==> config.mk <==
export PLATFORM = ihp-sg13g2
export DESIGN_NAME = ifetch_queue
export DESIGN_NICKNAME = d
export VERILOG_FILES = /design/src/rtl/cpu_pkg.sv /design/src/rtl/fifo_ram.sv /design/src/rtl/ifetch_queue.sv
export SDC_FILE = /design/constraint.sdc
export NUM_CORES = 1
export LEC_CHECK = 0
export BUFFER_PORTS_ARGS = -buffer_cell sg13g2_buf_1
export CORE_AREA = 18 18 229 232
export CTS_CLUSTER_DIAMETER = 200
export DETAILED_ROUTE_END_ITERATION = 16
export DIE_AREA = 0 0 247 250
export GPL_ROUTABILITY_DRIVEN = 0
export PLACE_DENSITY_LB_ADDON = 0.2
export SYNTH_ARGS = -nofsm -noshare
export SYNTH_HDL_FRONTEND = slang
export SYNTH_SLANG_ARGS = --single-unit
==> constraint.sdc <==
create_clock -name clk -period 3 [get_ports clk]
set_clock_uncertainty 0.1 [all_clocks]
set_input_delay 0.6 -clock clk [delete_from_list [all_inputs] [get_ports clk]]
set_output_delay 0.6 -clock clk [all_outputs]
set_load 0.005 [all_outputs]
==> src/rtl/cpu_pkg.sv <==
// -----------------------------------------------------------------------------
// cpu_pkg
// Definitions shared by the CPU front end: the default datapath width and the
// state encoding of the instruction-fetch queue controller.
// -----------------------------------------------------------------------------
package cpu_pkg;

  // Default address / instruction width of the core.
  localparam int XLEN_DEFAULT = 32;

  // Fetch controller states:
  //   ST_BOOT    - one idle cycle after reset release, no requests
  //   ST_RUN     - normal fetching
  //   ST_DISCARD - a redirect left a response pending; drop it when it lands
  typedef enum logic [1:0] {
    ST_BOOT    = 2'd0,
    ST_RUN     = 2'd1,
    ST_DISCARD = 2'd2
  } fetch_state_e;

endpackage : cpu_pkg

==> src/rtl/fifo_ram.sv <==
// -----------------------------------------------------------------------------
// fifo_ram
// Queue storage: DEPTH words of WIDTH bits, one synchronous write port and one
// asynchronous read port. Contents are not reset; the owner tracks validity.
//
// Ports
//   clk    in   clock
//   we     in   write enable
//   waddr  in   write address
//   wdata  in   write data
//   raddr  in   read address
//   rdata  out  read data (combinational from raddr)
// -----------------------------------------------------------------------------
module fifo_ram #(
  parameter int WIDTH = 64,
  parameter int DEPTH = 4,
  parameter int AW    = $clog2(DEPTH)
) (
  input  logic             clk,
  input  logic             we,
  input  logic [AW-1:0]    waddr,
  input  logic [WIDTH-1:0] wdata,
  input  logic [AW-1:0]    raddr,
  output logic [WIDTH-1:0] rdata
);

  logic [WIDTH-1:0] mem_q [DEPTH];

  // Write port: store one entry per enabled clock.
  always_ff @(posedge clk) begin
    if (we) begin
      mem_q[waddr] <= wdata;
    end
  end

  assign rdata = mem_q[raddr];

endmodule : fifo_ram

==> src/rtl/ifetch_queue.sv <==
// -----------------------------------------------------------------------------
// ifetch_queue
// Instruction fetch unit with a small decoupling queue. Owns the fetch PC,
// issues one word request per cycle while the queue has room, captures
// responses (one cycle after the request) into a FIFO, and presents the head
// entry to decode. A redirect flushes the queue and restarts fetching at the
// new target; a response still outstanding at that moment is discarded.
//
// Ports
//   clk            in   clock, rising edge
//   rst_n          in   asynchronous active-low reset
//   imem_req       out  fetch request this cycle
//   imem_addr      out  fetch address (word aligned)
//   imem_valid     in   response valid, one cycle after imem_req
//   imem_data      in   returned instruction word
//   redirect_valid in   taken branch/jump: flush and refetch
//   redirect_pc    in   new fetch target (low two bits ignored)
//   out_valid      out  queue head valid
//   out_ready      in   decode accepts the head
//   out_inst       out  head instruction
//   out_pc4        out  head address + 4
//   occupancy      out  number of queued entries
// -----------------------------------------------------------------------------
module ifetch_queue
  import cpu_pkg::*;
#(
  parameter int              XLEN     = XLEN_DEFAULT,
  parameter int              DEPTH    = 4,
  parameter logic [XLEN-1:0] RESET_PC = {XLEN{1'b0}}
) (
  input  logic                     clk,
  input  logic                     rst_n,
  output logic                     imem_req,
  output logic [XLEN-1:0]          imem_addr,
  input  logic                     imem_valid,
  input  logic [XLEN-1:0]          imem_data,
  input  logic                     redirect_valid,
  input  logic [XLEN-1:0]          redirect_pc,
  output logic                     out_valid,
  input  logic                     out_ready,
  output logic [XLEN-1:0]          out_inst,
  output logic [XLEN-1:0]          out_pc4,
  output logic [$clog2(DEPTH):0]   occupancy
);

  localparam int PW = $clog2(DEPTH);

  localparam logic [PW-1:0]   PTR_ONE  = PW'(1);
  localparam logic [PW:0]     OCC_ONE  = (PW + 1)'(1);
  localparam logic [PW:0]     OCC_MAX  = (PW + 1)'(DEPTH);
  localparam logic [PW+1:0]   FILL_MAX = (PW + 2)'(DEPTH);
  localparam logic [XLEN-1:0] WORD_INC = {{(XLEN-3){1'b0}}, 3'd4};
  localparam logic [XLEN-1:0] ALIGN_MASK = ~{{(XLEN-2){1'b0}}, 2'b11};

  fetch_state_e      state_q, state_d;
  logic [XLEN-1:0]   pc_q, pc_d;
  logic [XLEN-1:0]   req_addr_q, req_addr_d;
  logic              inflight_q, inflight_d;
  logic [PW-1:0]     wr_ptr_q, wr_ptr_d;
  logic [PW-1:0]     rd_ptr_q, rd_ptr_d;
  logic [PW:0]       occ_q, occ_d;

  logic              issue_s;
  logic              push_s;
  logic              pop_s;
  logic [PW+1:0]     fill_s;
  logic [2*XLEN-1:0] wr_data_s;
  logic [2*XLEN-1:0] rd_data_s;

  // Handshake decisions for this cycle: request issue, queue push and pop.
  always_comb begin
    fill_s = {1'b0, occ_q} + {{(PW + 1){1'b0}}, inflight_q};
    pop_s  = (occ_q != {(PW + 1){1'b0}}) && out_ready;

    // The outstanding request reserves a slot so a full queue never overflows.
    if ((state_q == ST_RUN) && !redirect_valid && (fill_s < FILL_MAX)) begin
      issue_s = 1'b1;
    end else begin
      issue_s = 1'b0;
    end

    // Only a response we are actually waiting for is captured, and only in RUN.
    if ((state_q == ST_RUN) && imem_valid && inflight_q && !redirect_valid &&
        ((occ_q != OCC_MAX) || pop_s)) begin
      push_s = 1'b1;
    end else begin
      push_s = 1'b0;
    end

    wr_data_s = {imem_data, req_addr_q + WORD_INC};
  end

  // Next-state logic of the fetch controller.
  always_comb begin
    state_d = state_q;
    case (state_q)
      ST_BOOT: begin
        state_d = ST_RUN;
      end
      ST_RUN, ST_DISCARD: begin
        if (redirect_valid) begin
          // A response arriving in the redirect cycle is dropped right here;
          // only a still-pending one needs the DISCARD state.
          if (inflight_q && !imem_valid) begin
            state_d = ST_DISCARD;
          end else begin
            state_d = ST_RUN;
          end
        end else if ((state_q == ST_DISCARD) && imem_valid) begin
          state_d = ST_RUN;
        end else begin
          state_d = state_q;
        end
      end
      default: begin
        state_d = ST_BOOT;
      end
    endcase
  end

  // Next values of the fetch PC, in-flight tracking, pointers and occupancy.
  always_comb begin
    pc_d       = pc_q;
    req_addr_d = req_addr_q;
    inflight_d = inflight_q;
    wr_ptr_d   = wr_ptr_q;
    rd_ptr_d   = rd_ptr_q;
    occ_d      = occ_q;

    if (issue_s) begin
      inflight_d = 1'b1;
    end else if (imem_valid) begin
      inflight_d = 1'b0;
    end else begin
      inflight_d = inflight_q;
    end

    if (redirect_valid) begin
      // Redirect wins over any push/pop happening in the same cycle.
      pc_d     = redirect_pc & ALIGN_MASK;
      wr_ptr_d = {PW{1'b0}};
      rd_ptr_d = {PW{1'b0}};
      occ_d    = {(PW + 1){1'b0}};
    end else begin
      if (issue_s) begin
        pc_d       = pc_q + WORD_INC;
        req_addr_d = pc_q;
      end else begin
        pc_d       = pc_q;
        req_addr_d = req_addr_q;
      end

      if (push_s) begin
        wr_ptr_d = wr_ptr_q + PTR_ONE;
      end else begin
        wr_ptr_d = wr_ptr_q;
      end

      if (pop_s) begin
        rd_ptr_d = rd_ptr_q + PTR_ONE;
      end else begin
        rd_ptr_d = rd_ptr_q;
      end

      case ({push_s, pop_s})
        2'b10:   occ_d = occ_q + OCC_ONE;
        2'b01:   occ_d = occ_q - OCC_ONE;
        default: occ_d = occ_q;
      endcase
    end
  end

  // State registers with asynchronous reset.
  always_ff @(posedge clk or negedge rst_n) begin
    if (!rst_n) begin
      state_q    <= ST_BOOT;
      pc_q       <= RESET_PC;
      req_addr_q <= {XLEN{1'b0}};
      inflight_q <= 1'b0;
      wr_ptr_q   <= {PW{1'b0}};
      rd_ptr_q   <= {PW{1'b0}};
      occ_q      <= {(PW + 1){1'b0}};
    end else begin
      state_q    <= state_d;
      pc_q       <= pc_d;
      req_addr_q <= req_addr_d;
      inflight_q <= inflight_d;
      wr_ptr_q   <= wr_ptr_d;
      rd_ptr_q   <= rd_ptr_d;
      occ_q      <= occ_d;
    end
  end

  fifo_ram #(
    .WIDTH (2 * XLEN),
    .DEPTH (DEPTH),
    .AW    (PW)
  ) u_fifo_ram (
    .clk   (clk),
    .we    (push_s),
    .waddr (wr_ptr_q),
    .wdata (wr_data_s),
    .raddr (rd_ptr_q),
    .rdata (rd_data_s)
  );

  assign imem_req  = issue_s;
  assign imem_addr = pc_q;
  assign out_valid = (occ_q != {(PW + 1){1'b0}});
  assign out_inst  = rd_data_s[2*XLEN-1:XLEN];
  assign out_pc4   = rd_data_s[XLEN-1:0];
  assign occupancy = occ_q;

endmodule : ifetch_queue

==> impl_metrics.json, run 1 <==
{
  "status": "finished clean",
  "cp-end-kind": "output pin",
  "hold_end": "u_fifo_ram.mem_q[2][2]",
  "syn_area_per_cell_um2": 21.7,
  "synthSimpleGateAreaFrac_pct": 10.4,
  "syn_inst": 1238,
  "final-hold-violation-count": 0,
  "r2r_slack_ns": 0.95,
  "place_ws_ns": 0.540,
  "critPathSlowestCell": "buf_1",
  "ctsHoldBuffers": 0,
  "slew_headroom_pct": 80.2,
  "grt_max_degree": 9,
  "clk_pin_slew_ns": 0.03,
  "worstSetupStartpointType": "flip-flop",
  "area_growth_pct": 18.9,
  "synth_compound_area_share_pct": 6.92,
  "synth_cell_types": 34,
  "peakVddDrop_uv": 9380,
  "ios": 170,
  "clock_latency_ns": 0.30,
  "crit_chain": "buf_2 > buf_1 > mux4_1 > buf_1",
  "p_leak_nw": 1010,
  "r2r_start": "state_q[0]",
  "crit_fanout": 8,
  "critical_path_arrival_ns": 1.68,
  "hold_class": "reg2reg",
  "place_area_um2": 29900,
  "synthXorXnorAreaFrac_pct": 1.89,
  "max_stage_delay_ns": 0.38,
  "viasPerCell": 6.02,
  "cts_buffers": 49,
  "fp-row-count": 56,
  "cpMostUsedCell": "buf_1",
  "dieArea_um2": 61800,
  "cts-root-buf": "buf_8",
  "tapCellCount": 0,
  "ys.flop_type": "dfrbpq_1",
  "synth.cell_area_um2": 26800,
  "mostFrequentLayoutCell": "dfrbpq_1",
  "whs_path_depth": 2,
  "grt_pass1_vias": 10800,
  "setup_violations": 0,
  "finalNonFillerCells": 1715,
  "htreeDepth": 3,
  "via_count": 10300,
  "die_w_um": 247,
  "yosysSeqAreaShare_pct": 58.1,
  "firstDrtPassIters": 5,
  "grt_pass1_wl_um": 73600,
  "rsz0062_at_grt": "no",
  "drv_fanout": 0,
  "reg2reg_depth": 8,
  "placed_cells": 1665,
  "setup_slack_ns": 0.617,
  "synth_warnings": 1,
  "cts.sinks": 318,
  "path_depth": 4,
  "antenna_left": 0,
  "worst_slew_pin_slew_ns": 0.498,
  "maxCapViolations": 0,
  "final.fill_count": 1869,
  "io_buffers": 163,
  "post_route_cells_drive_above_1_share_pct": 3.97,
  "initial_core_util_pct": 60.1,
  "cts_buffer_depth": 3,
  "antenna_cells": 0,
  "final_cell_mix": "318 x dfrbpq_1, 270 x buf_1, 248 x tiehi, 176 x nand2_1, 166 x o21ai_1",
  "hpwlAfterDp_um": 36200,
  "cts_setup_buffers": 0,
  "grt.total_usage_pct": 9.95,
  "regToRegEndpoint": "imem_addr[31]",
  "holdCritStartpoint": "u_fifo_ram.mem_q[2][2]",
  "wl_per_cell_um": 27.4,
  "crit_buf_inv": 3,
  "die_y_um": 250,
  "drt_iter0_drc": 496,
  "stdcell_area_um2": 31900,
  "min_period_ns": 2.38,
  "p_per_area_nw_per_um2": 409,
  "worstPathRequired_ns": 2.30,
  "path_delay_family": "buffers and inverters",
  "fin_crit_sh_pct": 79.4,
  "cts_resized": 0,
  "grt_overflow": 0,
  "routed_wl_um": 47000,
  "synthMuxAreaShare_pct": 18.7,
  "whs_ns": 0.180,
  "antenna_found_initial": 0,
  "synth_comb_area_leader": "multiplexers",
  "max_freq_mhz": 420,
  "core_um2": 44600,
  "cts_tree": "done",
  "drc": 0,
  "finalNetCount": 1785,
  "synth_seq_cells": 318,
  "critical_path_class": "reg2out",
  "finalMaxSlewViolations": 0,
  "tns_ns": 0
}
-- worst min-delay path, delay by kind of cell (launching register included) --
family / cells / cell delay (ns)
flip-flops: 1 / 0.17
AO/OA/AOI/OAI: 1 / 0.04
AND/OR/NAND/NOR: 1 / 0.03
-- cell families (layout without fill, tap and decap cells) --
| group | Yosys count | in the layout |
|---|---|---|
| compound gates | 200 | 200 |
| xor+xnor | 35 | 35 |
| buf+inv | 143 | 370 |
| flops | 318 | 318 |
| mux | 208 | 208 |
| other cells | 2 | 252 |
| simple gates | 332 | 332 |
-- routing by layer --
metal	routed length, um	track usage (%)	vias up	part of all wire, %
Metal1	-	-	5399	-
Metal5	0	0	-	0
Metal2	25200	25.4	4755	54
Metal4	1170	0.157	0	2.5
Metal3	20600	15.4	172	44
-- sequential cells by signal (all words and copies together), names as in the netlist --
register and count:
u_fifo_ram.mem_q 248, imem_addr 30, req_addr_q 30, rd_ptr_q 2
occupancy 3, inflight_q 1, wr_ptr_q 2, state_q 2
-- per-stage QoR --
step | total power, mW | utilization, %
2_1_floorplan | 9.00 | -
3_3_place_gp | 9.73 | 67.0
3_5_place_dp | 9.81 | 67.0
4_1_cts | 13.1 | 71.5
5_1_grt | 13.5 | 71.5
6_report | 13.1 | 71.5
-- where the power goes --
part | switching (mW) | total, mW | internal, mW
logic | 1.01 | 2.23 | 1.22
registers | 0.436 | 7.52 | 7.08
clock network | 1.16 | 3.32 | 2.15
-- cell type report --
type | count | area [um2] | area share (%)
inverter | 35 | 191 | 0.597
clock inverter | 1 | 7.26 | 0.0228
tie | 252 | 1830 | 5.73
sequential | 318 | 15600 | 48.8
timing repair buffer | 285 | 2100 | 6.59
multi-input combinational | 775 | 10200 | 31.9
clock buffer | 49 | 2030 | 6.35
-- Yosys cell counts (2+ instances only) --
master    number  area share (%)
dfrbpq_1     318              58
nand2_1      176             4.8
o21ai_1      166             5.6
mux2_1       146             9.9
buf_1         78             2.1
mux4_1        62             8.8
nand3_1       36             1.2
inv_1         35            0.71
nor2_1        32            0.87
xnor2_1       28             1.5
buf_2         26            0.88
nand4_1       24            0.97
a21oi_1       16            0.54
a22oi_1       14            0.57
nor3_1        14            0.47
and2_1         7            0.24
nand2b_1       7            0.24
nor2b_1        7            0.24
nor4_1         7            0.28
xor2_1         7            0.38
nand3b_1       6            0.28
and3_1         5            0.24
and4_1         4            0.22
a21o_1         3            0.14
buf_4          3            0.16
or3_1          2           0.095
or4_1          2            0.11
-- worst max path at each step --
stage | end | start | slack (ns)
floorplan | imem_req | redirect_valid | 0.96
global placement | imem_addr[31] | redirect_valid | 0.57
detailed placement | imem_addr[31] | redirect_valid | 0.54
CTS | out_inst[9] | rd_ptr_q[0] | 0.58
global route | out_inst[9] | rd_ptr_q[0] | 0.50
finish | out_inst[9] | rd_ptr_q[0] | 0.62
Power figures use the tool's default switching activity.
==> inputs of run 2 (changes only) <==
- CORE_AREA: 18 18 229 232 -> 18 18 235 238
- DIE_AREA: 0 0 247 250 -> 0 0 253 256
- clock period: 3 -> 2.29 ns (I/O delays scaled with it)
==> impl_metrics.json, run 2 (synthesis gave the netlist of run 1 again) <==
{
  "placed_cells": 1674,
  "hold_class": "reg2reg",
  "final-hold-violation-count": 0,
  "ios": 170,
  "initial_core_util_pct": 57.5,
  "wl_per_cell_um": 27.4,
  "grt_pass1_vias": 11000,
  "antenna_found_initial": 0,
  "stdcell_area_um2": 32100,
  "drv_fanout": 0,
  "regMostFlops": "u_fifo_ram.mem_q",
  "area_growth_pct": 19.7,
  "largest_register_ffs": 248,
  "clk_pin_slew_ns": 0.03,
  "crit_fanout": 8,
  "cts_buffer_depth": 3,
  "mostFrequentLayoutCell": "dfrbpq_1",
  "peakVddDrop_uv": 8490,
  "post_route_cells_drive_above_1_share_pct": 5.22,
  "worst_slew_pin_slew_ns": 0.401,
  "finalMaxSlewViolations": 0,
  "grt.total_usage_pct": 9.64,
  "cts_setup_buffers": 0,
  "hpwlAfterDp_um": 37300,
  "grt_overflow": 0,
  "firstDrtPassIters": 6,
  "cts-root-buf": "buf_8",
  "r2r_start": "imem_addr[2]",
  "drt_iter0_drc": 486,
  "routed_wl_um": 47200,
  "holdCritStartpoint": "u_fifo_ram.mem_q[0][17]",
  "min_period_ns": 2.07,
  "cts_buffers": 49,
  "final.fill_count": 2034,
  "clock_latency_ns": 0.31,
  "io_buffers": 163,
  "critical_path_class": "reg2out",
  "htreeDepth": 3,
  "cts.sinks": 318,
  "p_per_area_nw_per_um2": 534,
  "drc": 0,
  "place_area_um2": 30100,
  "worstPathRequired_ns": 1.73,
  "wl_metal4_um": 1120,
  "finalNetCount": 1794,
  "slew_headroom_pct": 84.0,
  "max_freq_mhz": 483,
  "top_layer": "Metal5",
  "antenna_left": 0,
  "tapCellCount": 0,
  "setup_violations": 0,
  "core_um2": 46600,
  "antenna_cells": 0,
  "cp-end-kind": "output pin",
  "die_y_um": 256,
  "viasPerCell": 5.96,
  "worstSetupStartpointType": "flip-flop",
  "multiInputGateArea_um2": 10200,
  "critical_path_arrival_ns": 1.51,
  "p_leak_nw": 1120,
  "rsz0062_at_grt": "no",
  "ctsHoldBuffers": 0,
  "metal2Wirelength_um": 25500,
  "cts_tree": "done",
  "tns_ns": 0,
  "status": "finished clean",
  "finalNonFillerCells": 1724,
  "grt_max_degree": 9,
  "dieArea_um2": 64800,
  "cts_resized": 0,
  "die_w_um": 253,
  "final_cell_mix": "318 x dfrbpq_1, 257 x buf_1, 248 x tiehi, 176 x nand2_1, 166 x o21ai_1",
  "fin_crit_sh_pct": 90.5,
  "grt_pass1_wl_um": 74600,
  "fp-row-count": 57,
  "crit_start": "rd_ptr_q[0]",
  "metal3_length_um": 20600,
  "r2r_slack_ns": 0.48,
  "maxCapViolations": 0,
  "seq_area_um2": 15600,
  "via_count": 10300
}
-- run 2: changes by cell type in the layout (fill, tap and decap cells not counted) --
cell   previous run  this run
buf_1           270       257
buf_4             1        11
buf_2            14        23
buf_8             9        12
-- run 2: layer usage --
metal | track usage (%) | vias to the layer above
Metal4 | 0.203 | 2
Metal5 | 0 | -
Metal3 | 14.9 | 172
Metal1 | - | 5426
Metal2 | 24.6 | 4670
-- run 2: critical path, stage by stage (launching register included) --
cell and delay (ns):
dfrbpq_1 0.38, buf_4 0.27, buf_4 0.18, mux4_1 0.27, buf_1 0.09
-- run 2: final timing paths --
| path | endpoint | cells after the start |
|---|---|---|
| min in group asynchronous | req_addr_q[17] | 2 |
| min | u_fifo_ram.mem_q[0][17] | 2 |
| max reg2reg | imem_addr[27] | 6 |
| max | out_inst[28] | 4 |
| min reg2reg | u_fifo_ram.mem_q[0][17] | 2 |
| max in group asynchronous | imem_addr[13] | 3 |
-- run 2: power by group --
group          internal, mW  switching, mW
clock network          2.82           1.52
registers              9.28          0.576
logic                  1.62           1.31
-- run 2: area by class of cell --
type / count / share of cell area, %
Inverter: 35 / 0.593
Sequential cell: 318 / 48.5
Multi-Input combinational cell: 775 / 31.7
Clock buffer: 49 / 6.31
Timing Repair Buffer: 294 / 7.18
Tie cell: 252 / 5.70
Clock inverter: 1 / 0.0226
-- run 2: through the flow --
stage	power (mW)	worst slack [ns]	util [%]	hold slack, ns
6_report	17.1	0.218	68.8	0.182
2_1_floorplan	11.8	0.533	-	0.160
5_1_grt	17.8	0.0941	68.8	0.195
3_5_place_dp	12.9	0.179	64.5	0.177
3_3_place_gp	12.8	0.232	64.5	0.171
4_1_cts	17.2	0.177	68.8	0.184
==> inputs of run 3 (changes only) <==
- PLACE_DENSITY: not set -> 0.85
- PLACE_DENSITY_LB_ADDON: 0.2 -> not set
==> impl_metrics.json, run 3 (synthesis gave the netlist of run 1 again) <==
{
  "drv_fanout": 0,
  "die_y_um": 256,
  "reg2reg_depth": 6,
  "slew_headroom_pct": 76.6,
  "grt_pass1_vias": 11000,
  "maxCapViolations": 0,
  "r2r_slack_ns": 0.30,
  "crit_fanout": 8,
  "critical_path_arrival_ns": 2.13,
  "peakVddDrop_uv": 6430,
  "seq_area_um2": 15600,
  "drt_iter0_drc": 520,
  "tapCellCount": 0,
  "p_leak_nw": 1130,
  "htreeDepth": 3,
  "antenna_left": 0,
  "r2r_start": "state_q[0]",
  "viasPerCell": 6.06,
  "cp-end-kind": "flip-flop",
  "p_per_area_nw_per_um2": 536,
  "final-hold-violation-count": 0,
  "status": "finished clean",
  "dieArea_um2": 64800,
  "firstDrtPassIters": 5,
  "antenna_cells": 0,
  "antenna_found_initial": 0,
  "metal2Wirelength_um": 26700,
  "finalMaxSlewViolations": 0,
  "routed_wl_um": 48800,
  "worst_slew_pin_slew_ns": 0.587,
  "worstPathRequired_ns": 2.37,
  "fin_crit_sh_pct": 89.5,
  "post_route_cells_drive_above_1_share_pct": 4.92,
  "drc": 0,
  "clock_latency_ns": 0.31,
  "min_period_ns": 2.05,
  "critical_path_class": "in2reg",
  "cts_buffers": 49,
  "grt_pass1_wl_um": 76400,
  "whs_path_depth": 2,
  "wl_metal4_um": 1360,
  "cts_resized": 0,
  "final_cell_mix": "318 x dfrbpq_1, 267 x buf_1, 248 x tiehi, 176 x nand2_1, 166 x o21ai_1",
  "area_growth_pct": 19.5,
  "ios": 170,
  "wl_per_cell_um": 28.3,
  "die_w_um": 253,
  "placed_cells": 1679,
  "cts_buffer_depth": 3,
  "io_buffers": 163,
  "via_count": 10500,
  "fp-row-count": 57,
  "finalNonFillerCells": 1729,
  "regMostFlops": "u_fifo_ram.mem_q",
  "grt_max_degree": 9,
  "regToRegEndpoint": "u_fifo_ram.mem_q[1][49]",
  "final.fill_count": 1986,
  "hpwlAfterDp_um": 37600,
  "mostFrequentLayoutCell": "dfrbpq_1",
  "worstSetupStartpointType": "input port",
  "cts.sinks": 318,
  "ctsHoldBuffers": 0,
  "cts_setup_buffers": 0,
  "grt_overflow": 0,
  "largest_register_ffs": 248,
  "clk_pin_slew_ns": 0.03,
  "multiInputGateArea_um2": 10200,
  "whs_ns": 0.181,
  "grt.total_usage_pct": 9.83,
  "finalNetCount": 1799,
  "metal3_length_um": 20800,
  "holdCritStartpoint": "u_fifo_ram.mem_q[0][13]",
  "finish.utilization_pct": 68.7,
  "setup_violations": 0,
  "hold_class": "reg2reg",
  "stdcell_area_um2": 32100,
  "cts-root-buf": "buf_8",
  "core_um2": 46600,
  "hold_end": "u_fifo_ram.mem_q[0][13]",
  "initial_core_util_pct": 57.5,
  "place_area_um2": 30000,
  "cts_tree": "done",
  "rsz0062_at_grt": "no",
  "max_freq_mhz": 488
}
[run 3: worst max-delay path, cell delays in order]
cell     delay, ns
buf_1         0.12
inv_1         0.16
and4_1        0.29
nand4_1       0.54
buf_4         0.24
buf_2         0.16
mux2_1        0.16
[run 3: through the flow]
stage                     TNS [ns]  setup WS, ns  total power [mW]
final                            0         0.241              17.2
after global routing             0         0.134              17.8
after CTS                        0         0.210              17.2
after detailed placement    -0.708       -0.0402              12.9
after global placement      -0.880       -0.0471              12.7
after floorplan                  0         0.533              11.8
[run 3: layout make-up]
type	count	area share, %
inverter	35	0.594
multi-input combinational	775	31.7
tie	252	5.70
clock buffer	49	6.32
timing repair buffer	299	7.05
sequential	318	48.6
clock inverter	1	0.0226
[run 3: worst max-delay path by stage]
stage | from | end | slack, ns | cells after the start
after floorplan | redirect_valid | imem_req | 0.53 | 7
after global placement | redirect_valid | u_fifo_ram.mem_q[1][38] | -0.05 | 7
after detailed placement | redirect_valid | u_fifo_ram.mem_q[1][33] | -0.04 | 7
after CTS | rd_ptr_q[0] | out_inst[30] | 0.21 | 3
after global routing | rd_ptr_q[0] | out_inst[30] | 0.13 | 3
final | redirect_valid | u_fifo_ram.mem_q[1][49] | 0.24 | 7
[run 3: report_power, final]
group	internal (mW)	switching, mW	total, mW
clock	2.82	1.53	4.35
sequential	9.28	0.590	9.87
combinational	1.61	1.37	2.98
[run 3: per-layer routing]
metal | global-route usage (%) | vias to the layer above | share of wire [%]
Metal1 | - | 5450 | -
Metal4 | 0.243 | 2 | 2.8
Metal5 | 0 | - | 0.016
Metal3 | 14.9 | 224 | 43
Metal2 | 25.4 | 4809 | 55
